This run uses the IHP SG13G2 PDK with a modified .lib file. The gates' delay, capacitance and power values were changed, so the results differ from those of the original IHP SG13G2. The other PDK files (.lef, .gds, wire RC) are unchanged.

[src/rtl/sum4_pkg.sv]
// Shared types, default widths and the round-robin owner search for the
// sum4 scheduler.
package sum4_pkg;

    typedef enum logic {
        IDLE = 1'b0,
        OWN  = 1'b1
    } state_t;

    localparam int unsigned DEF_DW  = 14;
    localparam int unsigned DEF_OW  = 17;
    localparam int unsigned DEF_IDW = 2;
    localparam int unsigned MAX_REQ = 4;

    // First asserted requester at or above ptr, wrapping modulo nreq.
    function automatic logic [1:0] rr_pick(input logic [MAX_REQ-1:0] valid,
                                           input logic [1:0]         ptr,
                                           input int unsigned        nreq);
        logic [1:0] pick;
        logic [1:0] cand;
        logic       found;
        pick  = '0;
        found = 1'b0;
        for (int unsigned i = 0; i < MAX_REQ; i++) begin
            cand = 2'((32'(ptr) + i) % nreq);
            if (!found && (i < nreq) && valid[cand]) begin
                pick  = cand;
                found = 1'b1;
            end
        end
        return pick;
    endfunction

endpackage

[src/rtl/sum4_pipe.sv]
// Two-stage 4-operand adder carrying valid/ID/last alongside the data.
// Data fields only load with a valid beat so results hold between strobes.
module sum4_pipe
    import sum4_pkg::*;
#(
    parameter int unsigned DW  = DEF_DW,
    parameter int unsigned OW  = DEF_OW,
    parameter int unsigned IDW = DEF_IDW
) (
    input  logic            clk,
    input  logic            rst,
    input  logic            in_valid,
    input  logic [IDW-1:0]  in_id,
    input  logic            in_last,
    input  logic [4*DW-1:0] in_ops,
    output logic            out_valid,
    output logic [IDW-1:0]  out_id,
    output logic            out_last,
    output logic [OW-1:0]   out_sum,
    output logic            busy
);

    logic           v1_q;
    logic [IDW-1:0] id1_q;
    logic           last1_q;
    logic [DW:0]    p0_q;
    logic [DW:0]    p1_q;

    logic           v2_q;
    logic [IDW-1:0] id2_q;
    logic           last2_q;
    logic [OW-1:0]  sum_q;

    always_ff @(posedge clk or posedge rst) begin
        if (rst) begin
            v1_q    <= 1'b0;
            id1_q   <= '0;
            last1_q <= 1'b0;
            p0_q    <= '0;
            p1_q    <= '0;
        end else begin
            v1_q <= in_valid;
            if (in_valid) begin
                id1_q   <= in_id;
                last1_q <= in_last;
                p0_q    <= (DW+1)'(in_ops[0*DW +: DW]) + (DW+1)'(in_ops[1*DW +: DW]);
                p1_q    <= (DW+1)'(in_ops[2*DW +: DW]) + (DW+1)'(in_ops[3*DW +: DW]);
            end
        end
    end

    always_ff @(posedge clk or posedge rst) begin
        if (rst) begin
            v2_q    <= 1'b0;
            id2_q   <= '0;
            last2_q <= 1'b0;
            sum_q   <= '0;
        end else begin
            v2_q <= v1_q;
            if (v1_q) begin
                id2_q   <= id1_q;
                last2_q <= last1_q;
                sum_q   <= OW'((DW+2)'(p0_q) + (DW+2)'(p1_q));
            end
        end
    end

    assign out_valid = v2_q;
    assign out_id    = id2_q;
    assign out_last  = last2_q;
    assign out_sum   = sum_q;
    assign busy      = v1_q | v2_q;

endmodule

[src/rtl/sum4_sched.sv]
// Round-robin burst scheduler in front of a shared 2-stage 4-operand adder;
// one requester owns the adder for a whole burst.
module sum4_sched
    import sum4_pkg::*;
#(
    parameter int unsigned NREQ = 2,
    parameter int unsigned DW   = DEF_DW,
    parameter int unsigned OW   = DEF_OW,
    parameter int unsigned IDW  = DEF_IDW
) (
    input  logic                 clk,
    input  logic                 rst,
    input  logic [NREQ-1:0]      req_valid,
    input  logic [NREQ-1:0]      req_last,
    input  logic [NREQ*4*DW-1:0] req_data,
    output logic [NREQ-1:0]      req_ready,
    output logic                 res_valid,
    output logic [IDW-1:0]       res_id,
    output logic                 res_last,
    output logic [OW-1:0]        res_sum,
    output logic                 busy
);

    state_t             state_q, state_d;
    logic [IDW-1:0]     owner_q, owner_d;
    logic [IDW-1:0]     rr_ptr_q, rr_ptr_d;
    logic               own_valid;
    logic               own_last;
    logic [4*DW-1:0]    own_ops;
    logic               accept;
    logic               pipe_busy;
    logic [MAX_REQ-1:0] valid_ext;

    assign valid_ext = MAX_REQ'(req_valid);

    always_ff @(posedge clk or posedge rst) begin
        if (rst) begin
            state_q  <= IDLE;
            owner_q  <= '0;
            rr_ptr_q <= '0;
        end else begin
            state_q  <= state_d;
            owner_q  <= owner_d;
            rr_ptr_q <= rr_ptr_d;
        end
    end

    always_comb begin
        own_valid = 1'b0;
        own_last  = 1'b0;
        own_ops   = '0;
        for (int unsigned r = 0; r < NREQ; r++) begin
            if (owner_q == IDW'(r)) begin
                own_valid = req_valid[r];
                own_last  = req_last[r];
                own_ops   = req_data[r*4*DW +: 4*DW];
            end
        end
    end

    always_comb begin
        state_d   = state_q;
        owner_d   = owner_q;
        rr_ptr_d  = rr_ptr_q;
        req_ready = '0;
        accept    = 1'b0;
        case (state_q)
            IDLE: begin
                if (|req_valid) begin
                    owner_d = IDW'(rr_pick(valid_ext, 2'(rr_ptr_q), NREQ));
                    state_d = OWN;
                end
            end
            OWN: begin
                for (int unsigned r = 0; r < NREQ; r++) begin
                    req_ready[r] = (owner_q == IDW'(r));
                end
                accept = own_valid;
                // The pointer moves past the owner only when its burst closes.
                if (own_valid && own_last) begin
                    state_d  = IDLE;
                    rr_ptr_d = (owner_q == IDW'(NREQ-1)) ? '0 : owner_q + IDW'(1);
                end
            end
            default: state_d = IDLE;
        endcase
    end

    sum4_pipe #(
        .DW (DW),
        .OW (OW),
        .IDW(IDW)
    ) u_pipe (
        .clk      (clk),
        .rst      (rst),
        .in_valid (accept),
        .in_id    (owner_q),
        .in_last  (own_last),
        .in_ops   (own_ops),
        .out_valid(res_valid),
        .out_id   (res_id),
        .out_last (res_last),
        .out_sum  (res_sum),
        .busy     (pipe_busy)
    );

    assign busy = (state_q == OWN) | pipe_busy;

endmodule
[config.mk]
export PLATFORM = ihp-sg13g2
export DESIGN_NAME = sum4_sched
export DESIGN_NICKNAME = d
export VERILOG_FILES = /design/src/rtl/sum4_pkg.sv /design/src/rtl/sum4_pipe.sv /design/src/rtl/sum4_sched.sv
export SDC_FILE = /design/constraint.sdc
export NUM_CORES = 1
export LEC_CHECK = 0
export ABC_AREA = 1
export ABC_CLOCK_PERIOD_IN_PS = 3700
export BUFFER_PORTS_ARGS = -buffer_cell sg13g2_buf_2
export CORE_AREA = 20 20 142 145
export CTS_CLUSTER_DIAMETER = 30
export CTS_CLUSTER_SIZE = 6
export DETAILED_ROUTE_END_ITERATION = 12
export DIE_AREA = 0 0 162 165
export HOLD_SLACK_MARGIN = 0.1
export LIB_FILES = /design/modified/sg13g2_stdcell_typ_1p20V_25C.lib
export PLACE_DENSITY = 0.81
export REMOVE_ABC_BUFFERS = 1
export SYNTH_ARGS = -nofsm -noshare
export SYNTH_HDL_FRONTEND = slang
export SYNTH_SLANG_ARGS = --single-unit
export TNS_END_PERCENT = 5
[constraint.sdc]
create_clock -name clk -period 3.7 [get_ports clk]
set_clock_uncertainty 0.2 [all_clocks]
set_input_delay 0.37 -clock clk [delete_from_list [all_inputs] [get_ports clk]]
set_output_delay 0.37 -clock clk [all_outputs]
set_load 0.005 [all_outputs]
[ihp-sg13g2_excerpts/config.mk]
# Some lines of ihp-sg13g2/config.mk
# A value set with ?= is a default, which the design's own settings replace.
export DONT_USE_CELLS += \
sg13g2_lgcp_1 \
sg13g2_sighold \
sg13g2_slgcp_1 \
sg13g2_dfrbp_2
export CORE_MARGIN ?= 17.5
export PLACE_DENSITY ?= 0.65
export MIN_ROUTING_LAYER    ?= Metal2
export MAX_ROUTING_LAYER    ?= Metal5
[ihp-sg13g2_excerpts/tech.lef]
# Some lines of ihp-sg13g2/lef/sg13g2_tech.lef
LAYER Metal2
  TYPE ROUTING ;
  DIRECTION VERTICAL ;
  PITCH 0.48 ;
  WIDTH 0.20 ;
END Metal2
LAYER Metal3
  TYPE ROUTING ;
  DIRECTION HORIZONTAL ;
  PITCH 0.42 ;
  WIDTH 0.20 ;
END Metal3
LAYER Metal4
  TYPE ROUTING ;
  DIRECTION VERTICAL ;
  PITCH 0.48 ;
  WIDTH 0.20 ;
END Metal4
LAYER Metal5
  TYPE ROUTING ;
  DIRECTION HORIZONTAL ;
  PITCH 0.42 ;
  WIDTH 0.20 ;
END Metal5
# Some lines of ihp-sg13g2/lef/sg13g2_stdcell.lef
SITE CoreSite
  CLASS CORE ;
  SIZE 0.48 BY 3.78 ;
END CoreSite
[ihp-sg13g2_excerpts/setRC.tcl]
# Some lines of ihp-sg13g2/setRC.tcl
# kohm/um and pF/um, for estimates until the routed wires are extracted.
set_layer_rc -layer Metal2 -resistance 2.53519E-03 -capacitance 1.69121E-04
set_layer_rc -layer Metal3 -resistance 1.54329E-03 -capacitance 1.82832E-04
set_layer_rc -layer Metal4 -resistance 6.31424E-04 -capacitance 1.66454E-04
set_layer_rc -layer Metal5 -resistance 6.84051E-04 -capacitance 8.57431E-05
set_wire_rc -signal -resistance 2.07259E-03 -capacitance 1.73072E-04
set_wire_rc -clock -resistance 2.48603E-03 -capacitance 1.44812E-04
[ihp-sg13g2_excerpts/modified/cells.lib]
/* modified .lib: these are not the original PDK's values */
/* An excerpt, not the whole library; the values are the modified ones that the flow read. It holds,
   for a selection of cell families, the type with the most total area after synthesis (run 1). It
   also covers part of the worst setup path after layout (run 1). Delay tables are given for some
   arcs of that path, cut to the rows and columns near its slews and loads. Of an arc's conditions,
   only those that set its delay on the path are kept. Further tables are examples, with their first
   few index points only. Everything else is left out. */
/* /design/modified/sg13g2_stdcell_typ_1p20V_25C.lib (modified) */
library (sg13g2_stdcell_typ_1p20V_25C) {
  delay_model : table_lookup;
  capacitive_load_unit (1,pf);
  leakage_power_unit : "1pW";
  time_unit : "1ns";
  voltage_unit : "1V";
  nom_voltage : 1.2;
  power_lut_template (POWER_7x7ds1) {
    variable_1 : input_transition_time;
    variable_2 : total_output_net_capacitance;
  }
  lu_table_template (TIMING_DELAY_7x7ds1) {
    variable_1 : input_net_transition;
    variable_2 : total_output_net_capacitance;
  }
  power_lut_template (passive_POWER_7x1ds1) {
    variable_1 : input_transition_time;
  }
  cell (sg13g2_a21oi_1) {
    area : 9.072;
    cell_leakage_power : 67.5414;
    pin (Y) {
      direction : "output";
      function : "!((A1*A2)+B1)";
      max_capacitance : 0.3;
      timing () {
        related_pin : "B1";
        timing_sense : negative_unate;
        timing_type : combinational;
        when : "(A1 * !A2)";
        cell_rise (TIMING_DELAY_7x7ds1) {
          index_1 ("0.0186, 0.0966, 0.174");
          index_2 ("0.001, 0.0234");
          values ( \
            "0.0398266, 0.160094", \
            "0.0643268, 0.191807", \
            "0.0792565, 0.222051" \
          );
        }
      }
      internal_power () {
        related_pin : "B1";
        rise_power (POWER_7x7ds1) {
          index_1 ("0.0186, 0.0966");
          index_2 ("0.001, 0.0234, 0.039");
          values ( \
            "0.00213864, 0.00256534, 0.00252598", \
            "0.00208195, 0.00232801, 0.00237381" \
          );
        }
      }
    }
    pin (A1) {
      direction : "input";
      capacitance : 0.00370712;
      rise_capacitance : 0.00367268;
      fall_capacitance : 0.00374156;
    }
    pin (A2) {
      direction : "input";
      capacitance : 0.00375087;
      rise_capacitance : 0.00380786;
      fall_capacitance : 0.00369389;
    }
    pin (B1) {
      direction : "input";
      capacitance : 0.0035403;
      rise_capacitance : 0.00362702;
      fall_capacitance : 0.00345358;
    }
  }
  cell (sg13g2_and2_1) {
    area : 9.072;
    cell_leakage_power : 100.455;
    pin (X) {
      direction : "output";
      function : "(A*B)";
      max_capacitance : 0.3;
      timing () {
        related_pin : "A";
        timing_sense : positive_unate;
        timing_type : combinational;
        cell_rise (TIMING_DELAY_7x7ds1) {
          index_1 ("0.0186, 0.0966, 0.174");
          index_2 ("0.001, 0.0234");
          values ( \
            "0.101435, 0.206675", \
            "0.150685, 0.257415", \
            "0.183005, 0.290998" \
          );
        }
      }
    }
    pin (A) {
      direction : "input";
      capacitance : 0.00300022;
      rise_capacitance : 0.00300236;
      fall_capacitance : 0.00299807;
    }
    pin (B) {
      direction : "input";
      capacitance : 0.00299262;
      rise_capacitance : 0.00305561;
      fall_capacitance : 0.00292963;
    }
  }
  cell (sg13g2_buf_1) {
    area : 7.2576;
    pin (X) {
      direction : "output";
      function : "A";
      max_capacitance : 0.3;
      timing () {
        related_pin : "A";
        timing_sense : positive_unate;
        timing_type : combinational;
        cell_rise (TIMING_DELAY_7x7ds1) {
          index_1 ("0.0966, 0.174, 0.3294");
          index_2 ("0.0234, 0.039");
          values ( \
            "0.195489, 0.252666", \
            "0.22372, 0.280789", \
            "0.265542, 0.322504" \
          );
        }
      }
    }
    pin (A) {
      direction : "input";
      capacitance : 0.0024671;
      rise_capacitance : 0.00249908;
      fall_capacitance : 0.00243511;
    }
  }
  cell (sg13g2_buf_16) {
    area : 45.36;
    cell_leakage_power : 1399.24;
    pin (X) {
      direction : "output";
      function : "A";
      max_capacitance : 4.8;
    }
    pin (A) {
      direction : "input";
      capacitance : 0.0185844;
      rise_capacitance : 0.018896;
      fall_capacitance : 0.0182728;
    }
  }
  cell (sg13g2_dfrbpq_1) {
    area : 48.9888;
    cell_leakage_power : 490.095;
    pin (Q) {
      direction : "output";
      function : "IQ";
      max_capacitance : 0.3;
      timing () {
        related_pin : "CLK";
        timing_sense : non_unate;
        timing_type : rising_edge;
        cell_rise (TIMING_DELAY_7x7ds1) {
          index_1 ("0.0186, 0.0966, 0.174");
          index_2 ("0.001, 0.0234, 0.039");
          values ( \
            "0.229779, 0.325687, 0.389362", \
            "0.285008, 0.381762, 0.445607", \
            "0.322741, 0.419318, 0.483146" \
          );
        }
      }
    }
    pin (CLK) {
      direction : "input";
      capacitance : 0.00351749;
      rise_capacitance : 0.00377107;
      fall_capacitance : 0.00322165;
      internal_power () {
        rise_power (passive_POWER_7x1ds1) {
          index_1 ("0.0186, 0.0966");
          values ( \
            "0.0130352, 0.0125794" \
          );
        }
      }
    }
    pin (D) {
      direction : "input";
      capacitance : 0.00180292;
      rise_capacitance : 0.0017901;
      fall_capacitance : 0.00181574;
    }
    pin (RESET_B) {
      direction : "input";
      capacitance : 0.00646006;
      rise_capacitance : 0.00647267;
      fall_capacitance : 0.00644954;
    }
    ff (IQ,IQN) {
      clear : "RESET_B'";
      clocked_on : "CLK";
      next_state : "D";
    }
  }
  cell (sg13g2_inv_1) {
    area : 5.4432;
    cell_leakage_power : 65.5233;
    pin (Y) {
      direction : "output";
      function : "!(A)";
      max_capacitance : 0.3;
      timing () {
        related_pin : "A";
        timing_sense : negative_unate;
        timing_type : combinational;
        cell_fall (TIMING_DELAY_7x7ds1) {
          index_1 ("0.0186, 0.0966");
          index_2 ("0.001, 0.0234");
          values ( \
            "0.0276385, 0.100286", \
            "0.055161, 0.163811" \
          );
        }
      }
    }
    pin (A) {
      direction : "input";
      capacitance : 0.00358431;
      rise_capacitance : 0.003649;
      fall_capacitance : 0.00351964;
    }
  }
  cell (sg13g2_mux2_1) {
    area : 18.144;
    cell_leakage_power : 211.852;
    pin (X) {
      direction : "output";
      function : "(!S*A0)+(S*A1)";
      max_capacitance : 0.3;
      timing () {
        related_pin : "A0";
        timing_sense : positive_unate;
        timing_type : combinational;
        cell_rise (TIMING_DELAY_7x7ds1) {
          index_1 ("0.0186, 0.0966");
          index_2 ("0.001, 0.0234, 0.039");
          values ( \
            "0.100314, 0.189982, 0.246345", \
            "0.145406, 0.235497, 0.291982" \
          );
        }
      }
    }
    pin (A0) {
      direction : "input";
      capacitance : 0.00266933;
      rise_capacitance : 0.00271009;
      fall_capacitance : 0.00262856;
    }
    pin (A1) {
      direction : "input";
      capacitance : 0.00276923;
      rise_capacitance : 0.00280982;
      fall_capacitance : 0.00272863;
    }
    pin (S) {
      direction : "input";
      capacitance : 0.0048483;
      rise_capacitance : 0.00489273;
      fall_capacitance : 0.00480387;
    }
  }
  cell (sg13g2_nand2_1) {
    area : 7.2576;
    cell_leakage_power : 49.5598;
    pin (Y) {
      direction : "output";
      function : "!(A*B)";
      max_capacitance : 0.3;
    }
    pin (A) {
      direction : "input";
      capacitance : 0.00334768;
      rise_capacitance : 0.00339606;
      fall_capacitance : 0.0032993;
    }
    pin (B) {
      direction : "input";
      capacitance : 0.00345462;
      rise_capacitance : 0.00359139;
      fall_capacitance : 0.00331783;
    }
  }
  cell (sg13g2_nand2_2) {
    area : 10.8864;
    pin (Y) {
      direction : "output";
      function : "!(A*B)";
      max_capacitance : 0.6;
      timing () {
        related_pin : "B";
        timing_sense : negative_unate;
        timing_type : combinational;
        cell_rise (TIMING_DELAY_7x7ds1) {
          index_1 ("0.0186, 0.0966");
          index_2 ("0.001, 0.0468");
          values ( \
            "0.0351962, 0.129164", \
            "0.069745, 0.190911" \
          );
        }
      }
    }
    pin (A) {
      direction : "input";
      capacitance : 0.00648628;
      rise_capacitance : 0.0065937;
      fall_capacitance : 0.00637887;
    }
    pin (B) {
      direction : "input";
      capacitance : 0.00662723;
      rise_capacitance : 0.00690468;
      fall_capacitance : 0.00634978;
    }
  }
  cell (sg13g2_nor2_1) {
    area : 7.2576;
    cell_leakage_power : 92.0451;
    pin (Y) {
      direction : "output";
      function : "!(A+B)";
      max_capacitance : 0.3;
      internal_power () {
        related_pin : "B";
        rise_power (POWER_7x7ds1) {
          index_1 ("0.0186, 0.0966, 0.174");
          index_2 ("0.001, 0.0234, 0.039");
          values ( \
            "0.00208262, 0.00247215, 0.00247449", \
            "0.00200484, 0.002236, 0.00226911", \
            "0.00214851, 0.00221537, 0.00223312" \
          );
        }
      }
    }
    pin (A) {
      direction : "input";
      capacitance : 0.00255417;
      rise_capacitance : 0.00253023;
      fall_capacitance : 0.00257811;
    }
    pin (B) {
      direction : "input";
      capacitance : 0.00245201;
      rise_capacitance : 0.00251393;
      fall_capacitance : 0.00239009;
    }
  }
  cell (sg13g2_nor3_2) {
    area : 16.3296;
    pin (Y) {
      direction : "output";
      function : "!(A+B+C)";
      max_capacitance : 0.6;
      timing () {
        related_pin : "B";
        timing_sense : negative_unate;
        timing_type : combinational;
        cell_rise (TIMING_DELAY_7x7ds1) {
          index_1 ("0.0186, 0.0966");
          index_2 ("0.001, 0.0468");
          values ( \
            "0.0698733, 0.290947", \
            "0.0963831, 0.322367" \
          );
        }
      }
    }
    pin (A) {
      direction : "input";
      capacitance : 0.00483814;
      rise_capacitance : 0.00478288;
      fall_capacitance : 0.00489339;
    }
    pin (B) {
      direction : "input";
      capacitance : 0.00483151;
      rise_capacitance : 0.00483013;
      fall_capacitance : 0.00483289;
    }
    pin (C) {
      direction : "input";
      capacitance : 0.00468035;
      rise_capacitance : 0.00482425;
      fall_capacitance : 0.00453645;
    }
  }
  cell (sg13g2_o21ai_1) {
    area : 9.072;
    cell_leakage_power : 139.304;
    pin (Y) {
      direction : "output";
      function : "!((A1+A2)*B1)";
      max_capacitance : 0.3;
      timing () {
        related_pin : "A1";
        timing_sense : negative_unate;
        timing_type : combinational;
        cell_rise (TIMING_DELAY_7x7ds1) {
          index_1 ("0.0186, 0.0966");
          index_2 ("0.001, 0.0234");
          values ( \
            "0.062831, 0.210209", \
            "0.0896274, 0.24067" \
          );
        }
      }
    }
    pin (A1) {
      direction : "input";
      capacitance : 0.00364127;
      rise_capacitance : 0.00374131;
      fall_capacitance : 0.00354123;
    }
    pin (A2) {
      direction : "input";
      capacitance : 0.00360785;
      rise_capacitance : 0.00380974;
      fall_capacitance : 0.00340595;
    }
    pin (B1) {
      direction : "input";
      capacitance : 0.0034664;
      rise_capacitance : 0.00356359;
      fall_capacitance : 0.00336921;
    }
  }
  cell (sg13g2_or2_1) {
    area : 9.072;
    cell_leakage_power : 70.0859;
    pin (X) {
      direction : "output";
      function : "(A+B)";
      max_capacitance : 0.3;
      timing () {
        related_pin : "A";
        timing_sense : positive_unate;
        timing_type : combinational;
        cell_rise (TIMING_DELAY_7x7ds1) {
          index_1 ("0.0186, 0.0966, 0.174");
          index_2 ("0.001, 0.0234");
          values ( \
            "0.0721494, 0.156596", \
            "0.119719, 0.204836", \
            "0.150396, 0.236626" \
          );
        }
      }
    }
    pin (A) {
      direction : "input";
      capacitance : 0.00207375;
      rise_capacitance : 0.00206581;
      fall_capacitance : 0.00208168;
    }
    pin (B) {
      direction : "input";
      capacitance : 0.00192958;
      rise_capacitance : 0.00197313;
      fall_capacitance : 0.00188603;
    }
  }
  cell (sg13g2_tielo) {
    area : 7.2576;
    cell_leakage_power : 61.3189;
    pin (L_LO) {
      direction : "output";
      function : "0";
    }
  }
  cell (sg13g2_xnor2_1) {
    area : 14.5152;
    cell_leakage_power : 149.971;
    pin (Y) {
      direction : "output";
      function : "!(A^B)";
      max_capacitance : 0.3;
      timing () {
        related_pin : "B";
        timing_sense : positive_unate;
        timing_type : combinational;
        when : "A";
        cell_rise (TIMING_DELAY_7x7ds1) {
          index_1 ("0.0186, 0.0966, 0.174");
          index_2 ("0.001, 0.0234, 0.039");
          values ( \
            "0.0619454, 0.122755, 0.161711", \
            "0.0913012, 0.153482, 0.1928", \
            "0.110728, 0.173723, 0.213228" \
          );
        }
      }
    }
    pin (A) {
      direction : "input";
      capacitance : 0.00618397;
      rise_capacitance : 0.00622048;
      fall_capacitance : 0.00614746;
    }
    pin (B) {
      direction : "input";
      capacitance : 0.00559714;
      rise_capacitance : 0.00562057;
      fall_capacitance : 0.00557371;
    }
  }
}
# results with the modified .lib
# Word-level counts from Yosys, hierarchy flattened
# Index checks and enable logic that the tools add are counted.
# op_classes
add_sub_neg	5
order_cmp	2
n_eq_ne	1
muxes	21
bitwise_logic	3
reduce_logical	7
# ops
operator	count
$mux 56	2
$add 14x14->15	2
$add 15x15->16	1
$mux 1	16
$lt 1x3->1 const B	2
$mux 2	2
$reduce_and 2->1	2
$add 1x1->1 const B	2
$eq 2x1->1 const B	1
$logic_and 1x1->1	2
$logic_not 2->1	1
$or 1x1->1	2
$pmux 1 s2	1
$reduce_or 2->1	1
$logic_not 1->1	1
$not 1->1	1
# totals
register_bits	59
inputBits	118
out_inout_bits	24
word_cells	51

# Depth between registers and ports, before layout
# Gate-level depths: netlist (run 1).
# logic_depth
word_depth	8
mapped_depth	23
ltp_nobuf	22

# Hierarchy
# A second synthesis (run 1) with hierarchy kept.
# unflattened
cells_unflattened	537
area_unflattened_um2	7874.5
# by_module_without_submodules
mod	instances	cells_per_inst	area_each_um2	seq_area_each_um2
sum4_pipe	1	446	6277.8	2645.4
sum4_sched	1	91	1596.6	147.0

# Least setup slack after synthesis (run 1)
# Ideal clock, no wire load.
# synth_path
path_type	reg-to-reg
startpoint	register owner_q[0]
endpoint	register u_pipe.p0_q[13]
setup_ps	181
t_arrival_ps	1957
required_ps	3319
path_slack_ps	1362
path_stages_with_launch	19
n_path_buf	5
synth_period_minus_slack_ps	2338
cell_sequence	dfrbpq_1 > buf_16 > buf_16 > buf_16 > buf_16 > buf_8 > mux2_1 > nand2_2 > nor2b_2 > nand2_1 > nor3_2 > nor2_2 > nor2_1 > nor2b_2 > nor3_2 > nor2b_1 > nor2b_2 > xnor2_1 > a21oi_1
# synth_between
elab_chain_cells	4
word_cells_on_any_way	8
classes_between	add/sub: 1; eq/ne: 1; mux: 5; reduce/logical: 1
# synth_lines
item	line_no	text
start: declaration	sum4_sched.sv:25	logic [IDW-1:0] owner_q, owner_d;
start signal: assignment	sum4_sched.sv:43	owner_q <= owner_d;
$logic_not 2->1	sum4_sched.sv:53	if (owner_q == IDW'(r)) begin
$mux 56 / $mux 1 (equally long branches) (2 in series)	sum4_sched.sv:53	
$add 14x14->15 / $mux 1 (equally long branches)	sum4_pipe.sv:46, sum4_sched.sv:67	
end signal: assignment	sum4_pipe.sv:46	p0_q <= (DW+1)'(in_ops[0*DW +: DW]) + (DW+1)'(in_ops[1*DW +: DW]);
end: declaration	sum4_pipe.sv:26	logic [DW:0] p0_q;
# Several ways; a longest one is shown, not always the timed one.
# A chain may end at the register's enable or synchronous reset.

# Final worst setup path (run 1)
# Same ends and word-level chain as after synthesis.

# Cells and area after synthesis (run 1), for the excerpt's cell types
# synth_cell_usage
lib_cell	count	area_um2
dfrbpq_1	55	2694.4
nor2_1	138	1001.5
a21oi_1	93	843.7
xnor2_1	29	420.9
inv_1	52	283.0
nand2_1	30	217.7
o21ai_1	22	199.6
buf_16	4	181.4
mux2_1	9	163.3
nor3_2	9	147.0
and2_1	9	81.6
buf_1	6	43.5
or2_1	2	18.1
nand2_2	1	10.9
tielo	1	7.3
other types (13)	136	1573.1
all cells	596	7887.2

# Slew, load and delay along the final worst setup path (run 1)
# Loads are pin plus wire capacitance. Wire resistance can move a delay away from a plain table lookup.
# layout_launch
path_type	reg-to-reg
launch_clk_at_ns	0.3314
# layout_path_arcs
lib_cell	arc	edges	wire_delay_in_ns	in_slew_ns	fanout	load_pF	cell_delay_ns
dfrbpq_1	CLK -> Q	rise -> rise	0.0000	0.0738	7	0.0292	0.3889
buf_2	A -> X	rise -> rise	0.0002	0.1822	8	0.0358	0.2288
buf_2	A -> X	rise -> rise	0.0009	0.1113	8	0.0370	0.2017
buf_1	A -> X	rise -> rise	0.0007	0.1120	7	0.0347	0.2420
buf_1	A -> X	rise -> rise	0.0011	0.1930	8	0.0329	0.2633
nor2b_1	A -> Y	rise -> fall	0.0003	0.1837	1	0.0059	0.0841
a21oi_1	B1 -> Y	fall -> rise	0.0001	0.0576	1	0.0050	0.0741
inv_1	A -> Y	rise -> fall	0.0000	0.0646	2	0.0097	0.0804
nand2_2	B -> Y	fall -> rise	0.0000	0.0605	2	0.0088	0.0724
nor2b_2	B_N -> Y	rise -> rise	0.0000	0.0545	2	0.0120	0.1387
nand2_1	A -> Y	rise -> fall	0.0001	0.0758	1	0.0062	0.1028
nor3_2	B -> Y	fall -> rise	0.0001	0.0808	2	0.0102	0.1362
nor2_2	B -> Y	rise -> fall	0.0001	0.1094	2	0.0114	0.0690
nor2_1	B -> Y	fall -> rise	0.0002	0.0511	1	0.0087	0.0996
nor2b_2	A -> Y	rise -> fall	0.0001	0.0999	2	0.0117	0.0640
nor3_2	C -> Y	fall -> rise	0.0001	0.0424	2	0.0093	0.0986
nor2b_1	A -> Y	rise -> fall	0.0002	0.1033	1	0.0060	0.0664
nor2b_2	A -> Y	fall -> rise	0.0001	0.0435	1	0.0068	0.0595
xnor2_1	B -> Y	rise -> rise	0.0001	0.0528	1	0.0049	0.0855
a21oi_1	A1 -> Y	rise -> fall	0.0000	0.0694	1	0.0024	0.0583
# layout_path_end
t_arrival_ns	2.9504
required_ns	3.6730
path_slack_ns	0.7225

# results with the modified .lib
==> results.md, run 1 <==
Layout:
- After routing the design area is 9160 um2.
- The count of cells in the finished layout, fillers not included, comes to 765.
- The synthesis-to-layout area growth is 16.2%.
- The register with the most flip-flops in the layout has 16 of them.
- At the end of the flow, the number of nets in the layout was 884.
- The area taken by multi-input logic gates is 4420 um2.
- In the layout the commonest cells are buf_2, nor2_1, a21oi_1.
- The fill cell instance count of the final layout is 824.
- The number of antenna diodes in the final layout is 0.
- The total area of sequential cells is 2690 um2.
- The leading cell type in the layout, fill and taps excluded is buf_2.
- At the end of the flow the core is filled with cells to 0.624.
- In the final layout, the share of cells above drive strength 1 is 0.244.

Status:
- The run finished with clean final reports.

Floorplanning:
- The die is 162 um wide.
- The well-tap cell count is 0.
- Row generation in the floorplan step produced 32 rows.
- The initial standard-cell utilization of the core is 0.537.
- The overall die area is 26700 um2.
- The overall die height is 165 um.
- The floorplan step defined a core boundary enclosing 14700 um2.
- During I/O placement, the number of pins put on the boundary was 142.

Setup path:
- The number of buffers and inverters on the critical path is 5.
- STA classifies the critical path startpoint as a flop.
- STA classifies the critical path endpoint as a flop.
- By instance count, the cell type seen most on the critical path is nor2b_2.
- The longest individual stage delay on the worst path is 390 ps.
- Traced cell by cell, the critical path runs through buf_2 > buf_2 > buf_1 > buf_1 > nor2b_1 > a21oi_1 > inv_1 > nand2_2 > nor2b_2 > nand2_1 > nor3_2 > nor2_2 > nor2_1 > nor2b_2 > nor3_2 > nor2b_1 > nor2b_2 > xnor2_1 > a21oi_1.
- The slack of the worst reg-to-reg path is 720 ps.
- The path type of the worst setup path is flop to flop.
- The maximum fanout count along the critical path is 8.
- At the worst endpoint, the required time is 3670 ps.
- Data arrives at the worst endpoint at 2950 ps.
- The kind of cell with the highest combined delay along the critical path is buffers and inverters.
- The slowest stage of the critical path is the dfrbpq_1 cell.

CTS:
- Clock-pin slew was measured on the worst setup and hold paths at 80 ps.
- The master cell of the clock root buffer is buf_4.
- The number of post-CTS setup repair buffers is 0.
- The clock buffer count from CTS is 9.
- The H-tree was split into 3 levels.
- For this design, the sink count on the clock tree is 55.
- The number of hold buffers added after cts is 2.
- No sink is reached through more buffers than the 2 on the longest clock path.
- The clock reaches the later pin of the worst-skew pair after 330 ps.
- The number of resized instances in the post-cts repair step is 0.
- TritonCTS built the clock tree.

Placed design:
- During placement, the flow inserted port buffers numbering 139.
- Once detailed placement completed, the half-perimeter wirelength came to 13.7 mm.
- After detailed placement, the design holds a cell count of 752.
- In this run the cell area measured after placement is 8980 um2.
- Routability-driven placement finished with a final weighted congestion of 0.549.

STA:
- The normalized max-slew margin is 0.785.
- The total count of hold-check failures in the final report is 0.
- For this run, the top clock speed supported by timing is 336 MHz.
- The max-fanout violation count is 0.
- The minimum period implied by the final worst setup slack is 2980 ps.
- For the pin with the worst max-slew slack, the measured transition is 539 ps.
- The number of slew-limit violations in the final report came to 0.
- Setup repair after global routing left no endpoint under its margin.
- The final cycle utilization of the critical path is 0.805.
- The number of setup violations in the final report is 0.
- The setup TNS is 0 ps.

Route:
- The number of detailed-route iterations in the first pass is 7.
- The detail route stage leaves a number of antenna-violating nets equal to 0.
- The routed wire length per instance is 20.9 um.
- In this run, the number of DRC markers left after iteration 0 of detailed routing was 154.
- After detailed routing, the number of remaining DRC violations is 0.
- The detailed-route wire length is 16.0 mm.
- The detail-routed via count per cell is 5.43.
- The routed via count is 4153.

Synth:
- Counting distinct cell types in the post-synthesis netlist gives 28.
- For this run, the number of Yosys warnings is 1.
- A synthesized cell averages 13.2 um2.
- The sequential fraction of the synthesis area is 0.342.
- The mapped netlist covers 7890 um2.
- The count of mapped cells out of synthesis is 596.
- The count of state elements after synthesis is 55.

Run:
- The number of max-cap violations is 0.

GRT:
- The number of global-route vias before repair was 4216.
- Entering global routing, the biggest net connects 9 pins.
- The initial antenna violation count was 0.
- For this run, the total global-route usage over all layers was measured as 0.0818.
- The global route total overflow is 0.
- The global-route wire length before repair is 25.4 mm.

Power:
- Summed over all cells, the static leakage comes to 399 nW.
- The total power density per cell area is 424 nW/um2.
- Across the VDD grid, the largest voltage drop is 0.00683 V.

Hold path:
- The worst hold path belongs to the class input pin to flop.
-- worst reg2reg max path: stages, from the launching register on --
cell and delay [ps]:
dfrbpq_1 390, buf_2 230, buf_2 200, buf_1 240
buf_1 260, nor2b_1 80, a21oi_1 70, inv_1 80
nand2_2 70, nor2b_2 140, nand2_1 100, nor3_2 140
nor2_2 70, nor2_1 100, nor2b_2 60, nor3_2 100
nor2b_1 70, nor2b_2 60, xnor2_1 90, a21oi_1 60
-- where the power goes --
part	internal, W	switching (W)
clock network	0.000113	0.000138
registers	0.00143	0.000131
logic	0.000993	0.00108
-- synth_stat cells, drive strengths merged --
cell type / instances / area, um2
nand2: 31 / 229
a21oi: 96 / 887
nand2b: 5 / 45.4
buf: 23 / 463
nor2: 151 / 1140
nand3b: 1 / 12.7
inv: 54 / 305
mux2: 9 / 163
or2: 2 / 18.1
o21ai: 22 / 200
xor2: 23 / 334
dfrbpq: 55 / 2690
xnor2: 29 / 421
nor2b: 61 / 586
nor3: 20 / 247
a21o: 4 / 50.8
and2: 9 / 81.6
tielo: 1 / 7.26
-- worst paths after layout --
check                                  start                 to  depth (start not counted)
max                               owner_q[0]    u_pipe.p0_q[13]                         19
min                              req_last[1]        rr_ptr_q[0]                          3
max reg2reg                       owner_q[0]    u_pipe.p0_q[13]                         19
min reg2reg                u_pipe.out_sum[6]  u_pipe.out_sum[6]                          2
max in group asynchronous                rst    u_pipe.p0_q[12]                          4
min in group asynchronous                rst  u_pipe.out_sum[8]                          2
-- layout make-up --
cell class,count,area share
Inverter,54,0.0333
Tie cell,2,0.00158
Timing Repair Buffer,181,0.174
Multi-Input combinational cell,463,0.482
Clock inverter,1,0.000594
Sequential cell,55,0.294
Clock buffer,9,0.0143
-- logic make-up after synthesis --
group,after synthesis,share of synthesized area
and+or+nand+nor,280,0.300
DFF,55,0.342
muxes,9,0.0207
xor gates and xnor gates,52,0.0957
AOI/OAI and AO/OA,122,0.144
buffers and inverters,77,0.0973
other,1,0.000920
-- metal layers --
metal | track usage | vias to the layer above | wire length, um
Metal1 | - | 2267 | -
Metal2 | 0.223 | 1831 | 9390
Metal3 | 0.118 | 55 | 6350
Metal4 | 0 | 0 | 271
Metal5 | 0 | - | 0
-- per-stage QoR --
| step | worst slack (ps) | total power [W] | hold slack (ps) |
|---|---|---|---|
| final | 723 | 0.00388 | 183 |
| after global routing | 455 | 0.00418 | 167 |
| after CTS | 697 | 0.00390 | 102 |
| after detailed placement | 721 | 0.00364 | 194 |
| after global placement | 924 | 0.00355 | 193 |
| after floorplan | -29.4 | 0.00317 | 190 |
Note: power is estimated with default switching activity, not from simulation.
==> run 2: changes to the inputs <==
--- a/config.mk
+++ b/config.mk
@@ -6,16 +6,16 @@
 export NUM_CORES = 1
 export LEC_CHECK = 0
 export ABC_AREA = 1
-export ABC_CLOCK_PERIOD_IN_PS = 3700
+export ABC_CLOCK_PERIOD_IN_PS = 2450
 export BUFFER_PORTS_ARGS = -buffer_cell sg13g2_buf_2
-export CORE_AREA = 20 20 142 145
+export CORE_AREA = 20 20 148 151
 export CTS_CLUSTER_DIAMETER = 30
 export CTS_CLUSTER_SIZE = 6
 export DETAILED_ROUTE_END_ITERATION = 12
-export DIE_AREA = 0 0 162 165
+export DIE_AREA = 0 0 168 171
 export HOLD_SLACK_MARGIN = 0.1
 export LIB_FILES = /design/modified/sg13g2_stdcell_typ_1p20V_25C.lib
-export PLACE_DENSITY = 0.81
+export PLACE_DENSITY = 0.78
 export REMOVE_ABC_BUFFERS = 1
 export SYNTH_ARGS = -nofsm -noshare
 export SYNTH_HDL_FRONTEND = slang
==> constraint.sdc (replaced) <==
create_clock -name clk -period 2.45 [get_ports clk]
set_clock_uncertainty 0.2 [all_clocks]
set_input_delay 0.245 -clock clk [delete_from_list [all_inputs] [get_ports clk]]
set_output_delay 0.245 -clock clk [all_outputs]
set_load 0.005 [all_outputs]
# results with the modified .lib
==> results.md, run 2 (synthesized netlist as in run 1, its figures left out) <==
Status:
- Status: completed (unchanged).

Setup path:
- The buffer and inverter count on the worst path came to 2 (was 5).
- The depth of the most critical reg-to-reg path is 20 (was 19).
- The kind of end point of the critical path is a flop (unchanged).
- The maximum fanout count along the critical path is 8 (unchanged).
- The total stage count of the critical path is 20 (was 19).
- The most numerous cell on the critical path is nor2_2 (was nor2b_2).
- The gate family responsible for the most delay along the worst path is simple AND/OR/NAND/NOR gates (was buffers and inverters).
- The arrival time reported for the critical path endpoint is 2400 ps (was 2950 ps).
- The critical path data required time is 2400 ps (was 3670 ps).
- The cell with the largest stage delay on the worst path is dfrbpq_2 (was dfrbpq_1).
- The kind of start point of the critical path is a flop (unchanged).
- List of cells traversed by the critical path: buf_8 > buf_2 > nor2b_1 > a21oi_1 > xor2_1 > nor2_2 > nor2_2 > nor2_2 > nor2_2 > nor2b_1 > nor2_2 > nor2_2 > nor3_2 > nor3_2 > nor3_2 > nor3_2 > nor3_2 > nor2_2 > xnor2_1 > a21oi_1 (was buf_2 > buf_2 > buf_1 > buf_1 > nor2b_1 > a21oi_1 > inv_1 > nand2_2 > nor2b_2 > nand2_1 > nor3_2 > nor2_2 > nor2_1 > nor2b_2 > nor3_2 > nor2b_1 > nor2b_2 > xnor2_1 > a21oi_1).
- The path type of the worst setup path is flop to flop (unchanged).
- The longest individual stage delay on the worst path is 370 ps (was 390 ps).

Power:
- The internal power consumption is 0.00407 W (was 0.00254 W).
- The switching power summed over all nets is 0.00211 W (was 0.00135 W).
- The share of power burned in registers is 0.381 (was 0.402).
- The maximum VDD drop is 0.0101 V (was 0.00683 V).
- The relative contribution of combinational cells to total power is 0.556 (was 0.534).
- The leakage component of the power was 462 nW (was 399 nW).
- The total power density per cell area is 639 nW/um2 (was 424 nW/um2).
- The portion of total power attributed to the clock network is 0.063 (was 0.065).
- The share of total power consumed by net switching was 0.342 (was 0.347).

STA:
- The normalized max-slew margin was 0.852 (was 0.785).
- The number of slew-limit violations in the final report is 0 (unchanged).
- The max-fanout violation count was 0 (unchanged).
- The number of setup violations in the final report is 0 (unchanged).
- The peak clock frequency supported by timing was 410 MHz (was 336 MHz).
- The smallest hold slack is 111 ps (was 183 ps).
- The final cycle utilization of the critical path is 0.997 (was 0.805).
- Setup repair after global routing missed its margin: true (was false).
- The minimum period implied by the final worst setup slack was 2440 ps (was 2980 ps).
- The slew of the pin with the lowest slew margin came to 372 ps (was 539 ps).
- The total count of hold-check failures in the final report is 0 (unchanged).

GRT:
- The number of global-route vias before repair is 4299 (was 4216).
- The global routing usage summed across all routing layers is 0.0779 (was 0.0818).
- The global-route wire length before repair was 26.0 mm (was 25.4 mm).
- The initial antenna violation count is 0 (unchanged).
- The global route total overflow is 0 (unchanged).
- The largest net degree at the start of global routing is 9 (unchanged).

CTS:
- The clock insertion delay at the later pin of the skew report was 340 ps (was 330 ps).
- The master cell of the clock root buffer is buf_4 (unchanged).
- The level count of the clock H-tree is 3 (unchanged).
- The TritonCTS clock tree is done (unchanged).
- The clock buffer count from CTS came to 9 (unchanged).
- The count of clock tree sinks is 55 (unchanged).
- The clock-pin slew of the registers on the worst-case setup and hold paths is 80 ps (about the same).
- The clock tree buffer depth is 2 (unchanged).

Floorplanning:
- The overall die height came to 171 um (was 165 um).
- The initial standard-cell utilization of the core came to 0.495 (was 0.537).
- The top-level port count is 142 (unchanged).
- The overall die area is 28700 um2 (was 26700 um2).
- The placement row count is 33 (was 32).
- The well-tap cell count came to 0 (unchanged).
- The area of the core region is 15900 um2 (was 14700 um2).
- The die width came to 168 um (was 162 um).

Route:
- The number of detailed-route iterations in the first pass was 4 (was 7).
- The detail-routed via count per cell is 5.18 (was 5.43).
- The routed via count is 4166 (was 4153).
- The antenna violation net count after detailed routing is 0 (unchanged).
- The DRC marker count from the first detailed-route iteration came to 115 (was 154).
- The detailed-route wire length came to 16.5 mm (was 16.0 mm).
- The final routed DRC violation total is 0 (unchanged).
- The routed wire length per instance is 20.5 um (was 20.9 um).

Hold path:
- The count of cells along the worst hold path was 5 (was 3).
- The path type of the worst min-delay path is input pin to flop (unchanged).

Layout:
- The number of standard cells in the final layout excluding fillers is 804 (was 765).
- The leading cell type in the layout, fill and taps excluded is buf_2 (unchanged).
- The count of antenna diodes in the layout is 0 (unchanged).
- The flip-flop count of the largest register, all copies and words added came to 16 (unchanged).
- The share of post-route cells with drive strength above 1 came to 0.272 (was 0.244).
- The synthesis-to-layout area growth is 22.7% (was 16.2%).
- Highest-count cells in the layout ignoring fill and taps: buf_2, nor2_1, a21oi_1 (unchanged).
- The post-layout net count is 923 (was 884).

Placed design:
- The sum of net half-perimeters after detailed placement came to 13.9 mm (was 13.7 mm).
- The cell count after placement came to 779 (was 752).
- The placer congestion estimate came to 0.576 (was 0.549).
- The count of port buffers added during placement is 139 (unchanged).

Run:
- The number of max-cap violations is 0 (unchanged).
-- run 2: changes by cell type in the layout (fill, tap and decap cells not counted), sizes merged --
| cell | before | now |
|---|---|---|
| buf | 187 | 222 |
| dlygate4sd3 | 3 | 7 |
-- run 2: metrics by stage --
stage	setup TNS, ps	power [W]	util	setup WS [ps]	instance area, um2
global route	-1630	0.00664	0.607	-210	9670
global placement	0	0.00552	0.579	51.4	9220
detailed placement	-342	0.00565	0.579	-56.1	9220
floorplan	-36960	0.00479	-	-1280	7430
finish	0	0.00619	0.607	8.33	9670
CTS	-12.1	0.00606	0.596	-11.3	9490
-- run 2: path summary, 6_finish.rpt --
| path | start | end | slack (ps) |
|---|---|---|---|
| min in group asynchronous | rst | u_pipe.out_last | 250 |
| hold / removal | req_data[28] | u_pipe.p1_q[0] | 110 |
| setup / recovery | owner_q[0] | u_pipe.p0_q[12] | 8 |
| hold reg to reg | u_pipe.out_sum[5] | u_pipe.out_sum[5] | 220 |
| setup reg to reg | owner_q[0] | u_pipe.p0_q[12] | 8 |
| max in group asynchronous | rst | u_pipe.p0_q[2] | 1220 |
-- run 2: power by group through the flow --
stage | Clock, W | Sequential [W] | Combinational (W)
after floorplan | 0 | 0.00245 | 0.00234
after global placement | 0 | 0.00235 | 0.00317
after global routing | 0.000428 | 0.00240 | 0.00382
final | 0.000389 | 0.00236 | 0.00344
after CTS | 0.000394 | 0.00236 | 0.00331
after detailed placement | 0 | 0.00238 | 0.00327
-- run 2: what timing repair did --
action                                  4_1_cts  5_1_grt
hold buffers                                  6        1
setup buffers                                 0        8
pin swaps                                     1        9
gates resized for setup                       9       20
hold endpoints to repair                      5        1
endpoints found under the setup margin       11       13
-- run 2: layer usage --
metal	track usage	routed length (um)	vias to the layer above
Metal1	-	-	2344
Metal2	0.206	9390	1764
Metal3	0.117	6810	58
Metal4	0.00113	318	0
Metal5	0	0	-
-- run 2: final cells by class --
type,instances,area (um2)
clock buffers,9,131
tie cells,2,14.5
fillers,869,6250
repair buffers,220,2010
inverters,54,305
clock inverters,1,5.44
multi-input cells,463,4510
flip-flops and latches,55,2700
-- run 2: worst reg2reg max path, stage delays in order (launching register included) --
cell      delay (ps)
dfrbpq_2         370
buf_8            160
buf_2            110
nor2b_1           40
a21oi_1          100
xor2_1           140
nor2_2            60
nor2_2            70
nor2_2            40
nor2_2            70
nor2b_1           50
nor2_2            80
nor2_2            50
nor3_2           120
nor3_2            70
nor3_2           120
nor3_2            70
nor3_2            90
nor2_2            70
xnor2_1           90
a21oi_1           80
==> run 3: changes to the inputs <==
--- a/config.mk
+++ b/config.mk
@@ -5,17 +5,16 @@
 export SDC_FILE = /design/constraint.sdc
 export NUM_CORES = 1
 export LEC_CHECK = 0
-export ABC_AREA = 1
 export ABC_CLOCK_PERIOD_IN_PS = 2450
 export BUFFER_PORTS_ARGS = -buffer_cell sg13g2_buf_2
-export CORE_AREA = 20 20 148 151
+export CORE_AREA = 20 20 160 163
 export CTS_CLUSTER_DIAMETER = 30
 export CTS_CLUSTER_SIZE = 6
 export DETAILED_ROUTE_END_ITERATION = 12
-export DIE_AREA = 0 0 168 171
+export DIE_AREA = 0 0 180 183
 export HOLD_SLACK_MARGIN = 0.1
 export LIB_FILES = /design/modified/sg13g2_stdcell_typ_1p20V_25C.lib
-export PLACE_DENSITY = 0.78
+export PLACE_DENSITY = 0.77
 export REMOVE_ABC_BUFFERS = 1
 export SYNTH_ARGS = -nofsm -noshare
 export SYNTH_HDL_FRONTEND = slang
# results with the modified .lib
==> results.md, run 3 <==
Status:
- Status: complete, but fails checks (was completed).
- The checks that failed: setup timing.

Route:
- The antenna violation net count after detailed routing is 0 (unchanged).
- The detailed-route wire length is 19.7 mm (was 16.5 mm).
- The DRC marker count from the first detailed-route iteration is 236 (was 115).
- The final routed DRC violation total is 0 (unchanged).
- The detail-routed via count per cell is 5.67 (was 5.18).
- The routed via count is 5455 (was 4166).
- The routed wire length per instance was 20.5 um (about the same).
- The number of detailed-route iterations in the first pass is 5 (was 4).

Hold path:
- The count of cells along the worst hold path is 4 (was 5).
- The path type of the worst min-delay path is input pin to flop (unchanged).
- The worst hold path startpoint was req_data[14] (was req_data[28]).
- The end point of the most critical hold path is u_pipe.p0_q[0] (was u_pipe.p1_q[0]).

Setup path:
- The slack of the worst reg-to-reg path is -220 ps (was 8 ps).
- The maximum fanout count along the critical path came to 8 (unchanged).
- The kind of end point of the critical path was a flop (unchanged).
- The arrival time reported for the critical path endpoint is 2540 ps (was 2400 ps).
- The path type of the worst setup path is flop to flop (unchanged).
- The depth of the most critical reg-to-reg path is 14 (was 20).
- The startpoint of the worst register-to-register path is owner_q[0] (unchanged).
- The kind of start point of the critical path is a flop (unchanged).
- The critical path data required time is 2330 ps (was 2400 ps).
- The capturing point of the worst reg2reg path is u_pipe.p1_q[11] (was u_pipe.p0_q[12]).

Power:
- The leakage component of the power was 556 nW (was 462 nW).
- The maximum VDD drop is 0.0103 V (was 0.0101 V).
- The overall power of the completed layout was 0.00661 W (was 0.00619 W).
- The total power density per cell area came to 562 nW/um2 (was 639 nW/um2).

STA:
- The final cycle utilization of the critical path is 1.09 (was 0.997).
- The number of slew-limit violations in the final report came to 0 (unchanged).
- The peak clock frequency supported by timing came to 375 MHz (was 410 MHz).
- The slew of the pin with the lowest slew margin came to 349 ps (was 372 ps).
- Setup repair after global routing missed its margin: true (unchanged).
- The number of setup violations in the final report was 11 (was 0).
- The max-fanout violation count is 0 (unchanged).
- The post-layout worst setup margin came to -218 ps (was 8.33 ps).
- The minimum period implied by the final worst setup slack is 2670 ps (was 2440 ps).
- The total count of hold-check failures in the final report is 0 (unchanged).
- The normalized max-slew margin was 0.861 (was 0.852).

CTS:
- The clock insertion delay at the later pin of the skew report is 250 ps (was 340 ps).
- The clock tree buffer depth is 2 (unchanged).
- The count of clock tree sinks is 55 (unchanged).
- The clock-pin slew of the registers on the worst-case setup and hold paths is 40 ps (was 80 ps).
- The clock buffer count from CTS is 9 (unchanged).
- The TritonCTS clock tree is done (unchanged).
- The level count of the clock H-tree is 3 (unchanged).
- The master cell of the clock root buffer is buf_8 (was buf_4).

Floorplanning:
- The overall die height is 183 um (was 171 um).
- The initial standard-cell utilization of the core is 0.499 (was 0.495).
- The well-tap cell count was 0 (unchanged).
- The die width is 180 um (was 168 um).
- The overall die area was 32900 um2 (was 28700 um2).
- The top-level port count is 142 (unchanged).
- The area of the core region is 19500 um2 (was 15900 um2).
- The placement row count is 37 (was 33).

Synth:
- The number of warnings issued by yosys is 1 (unchanged).
- The area share of the largest cell type after synthesis is 0.277 (was 0.342).
- The sequential fraction of the synthesis area came to 0.277 (was 0.342).
- The largest family of logic cells by synthesized area was simple AND/OR/NAND/NOR gates (unchanged).
- The cell area after synthesis is 9740 um2 (was 7890 um2).
- The synthesized area per cell was 13.4 um2 (was 13.2 um2).
- The post-synthesis share of cell area spent on xor and xnor gates is 0.161 (was 0.0957).
- The area fraction in compound gates after synthesis is 0.187 (was 0.144).
- The number of distinct library cells after synthesis is 35 (was 28).
- The share of synthesized cell area in and, or, nand and nor gates was 0.244 (was 0.300).
- The count of state elements after synthesis came to 55 (unchanged).
- The most instantiated flip-flop cell in the synthesis netlist is dfrbpq_1 (unchanged).
- Most instantiated cells after synthesis: nand2_1, o21ai_1, xnor2_1 (was nor2_1, a21oi_1, dfrbpq_1).
- The multiplexer share of the synthesized area is 0.0540 (was 0.0207).
- The top cell type by total area after synthesis is dfrbpq_1 (unchanged).
- The count of mapped cells out of synthesis is 729 (was 596).
- Cells taking the most area after synthesis: dfrbpq_1, xnor2_1, o21ai_1, nand2_1, mux2_1 (was dfrbpq_1, nor2_1, a21oi_1, nor2b_1, xnor2_1).

Layout:
- The post-layout net count was 1081 (was 923).
- The leading cell type in the layout, fill and taps excluded is buf_2 (unchanged).
- The synthesis-to-layout area growth is 20.7% (was 22.7%).
- The area of all placed cells without fillers is 11800 um2 (was 9670 um2).
- Highest-count cells in the layout ignoring fill and taps: buf_2, buf_1, o21ai_1 (was buf_2, nor2_1, a21oi_1).
- The share of post-route cells with drive strength above 1 is 0.183 (was 0.272).
- The flip-flop count of the largest register, all copies and words added came to 16 (unchanged).
- The count of antenna diodes in the layout was 0 (unchanged).

GRT:
- The number of global-route vias before repair is 5467 (was 4299).
- The global routing usage summed across all routing layers came to 0.0807 (was 0.0779).
- The Metal4 global-route usage is 0 (was 0.00113).
- The initial antenna violation count is 0 (unchanged).
- The global-route layer with the greatest usage is Metal2 (unchanged).
- The largest net degree at the start of global routing is 9 (unchanged).
- The global-route track usage on Metal3 came to 0.126 (was 0.117).
- The global-route wire length before repair is 31.8 mm (was 26.0 mm).
- The global route total overflow was 0 (unchanged).
- The Metal2 usage in global routing is 0.206 (about the same).

Placed design:
- The sum of net half-perimeters after detailed placement is 16.7 mm (was 13.9 mm).
- The count of port buffers added during placement is 139 (unchanged).
- The placer congestion estimate was 0.567 (was 0.576).
- The post-place instance area was 11300 um2 (was 9220 um2).

Run:
- The number of max-cap violations is 0 (unchanged).
run 3: changes by cell type after synthesis, sizes merged, moves of 32 or more:
| cell | delta |
|---|---|
| nor2 | -93 |
| o21ai | +63 |
| nand2 | +54 |
| nor2b | -53 |
| xnor2 | +44 |
| a21oi | -43 |
| inv | -32 |
run 3: how the worst max path moves through the flow:
stage / depth (start not counted) / startpoint / to
5_1_grt: 12 / owner_q[0] / u_pipe.p1_q[13]
4_1_cts: 14 / owner_q[0] / u_pipe.p1_q[11]
2_1_floorplan: 7 / owner_q[0] / u_pipe.p0_q[13]
3_5_place_dp: 12 / owner_q[0] / u_pipe.p1_q[13]
3_3_place_gp: 12 / owner_q[0] / u_pipe.p0_q[8]
6_report: 14 / owner_q[0] / u_pipe.p1_q[11]
run 3: layout make-up:
cell class	count	area (um2)
inverters	22	132
clock inverters	1	5.44
tie cells	2	14.5
clock buffers	9	212
flip-flops and latches	55	2700
multi-input cells	597	6320
repair buffers	276	2380
fillers	1096	7780
run 3: critical path, stage by stage (launching register included):
cell and delay [ps]:
dfrbpq_2 320, buf_8 140, inv_8 50, mux2_1 220
a221oi_1 130, a22oi_1 140, nor4_2 360, buf_1 190
o21ai_1 60, nand4_1 100, buf_1 120, nand3_1 120
o21ai_1 80, xnor2_1 120, mux2_1 140
run 3: cells by family (layout without fill, tap and decap cells):
family | after synthesis | in the layout
other cells | 1 | 2
flops | 55 | 55
buf+inv | 76 | 308
compound gates | 184 | 184
xor+xnor | 108 | 108
simple gates | 276 | 276
mux | 29 | 29
run 3: per-stage QoR:
| stage | cells | TNS, ps | utilization | hold slack, ps | setup WS, ps |
|---|---|---|---|---|---|
| finish | 962 | -1590 | 0.602 | 132 | -218 |
| global route | 962 | -4720 | 0.602 | 145 | -382 |
| CTS | 960 | -1390 | 0.601 | 124 | -190 |
| detailed placement | 943 | -1990 | 0.581 | 195 | -261 |
| global placement | 943 | -1700 | 0.581 | 191 | -260 |
| floorplan | 676 | -57280 | - | 181 | -2030 |
run 3: routing by layer:
layer	vias to the layer above	wire length (um)
Metal1	2996	-
Metal2	2381	10800
Metal3	76	8540
Metal4	2	320
Metal5	-	1
run 3: where the power goes:
group | internal [W] | total [W] | switching [W]
Combinational | 0.00193 | 0.00357 | 0.00164
Sequential | 0.00220 | 0.00247 | 0.000274
Clock | 0.000339 | 0.000571 | 0.000232
Total | 0.00447 | 0.00661 | 0.00214
run 3: timing repair:
action,4_1_cts,5_1_grt
endpoints found under the hold margin,3,0
setup buffers,3,2
gates resized for setup,13,2
hold buffers,4,0
pin swaps,12,14
gates cloned,0,0
endpoints found under the setup margin,15,21
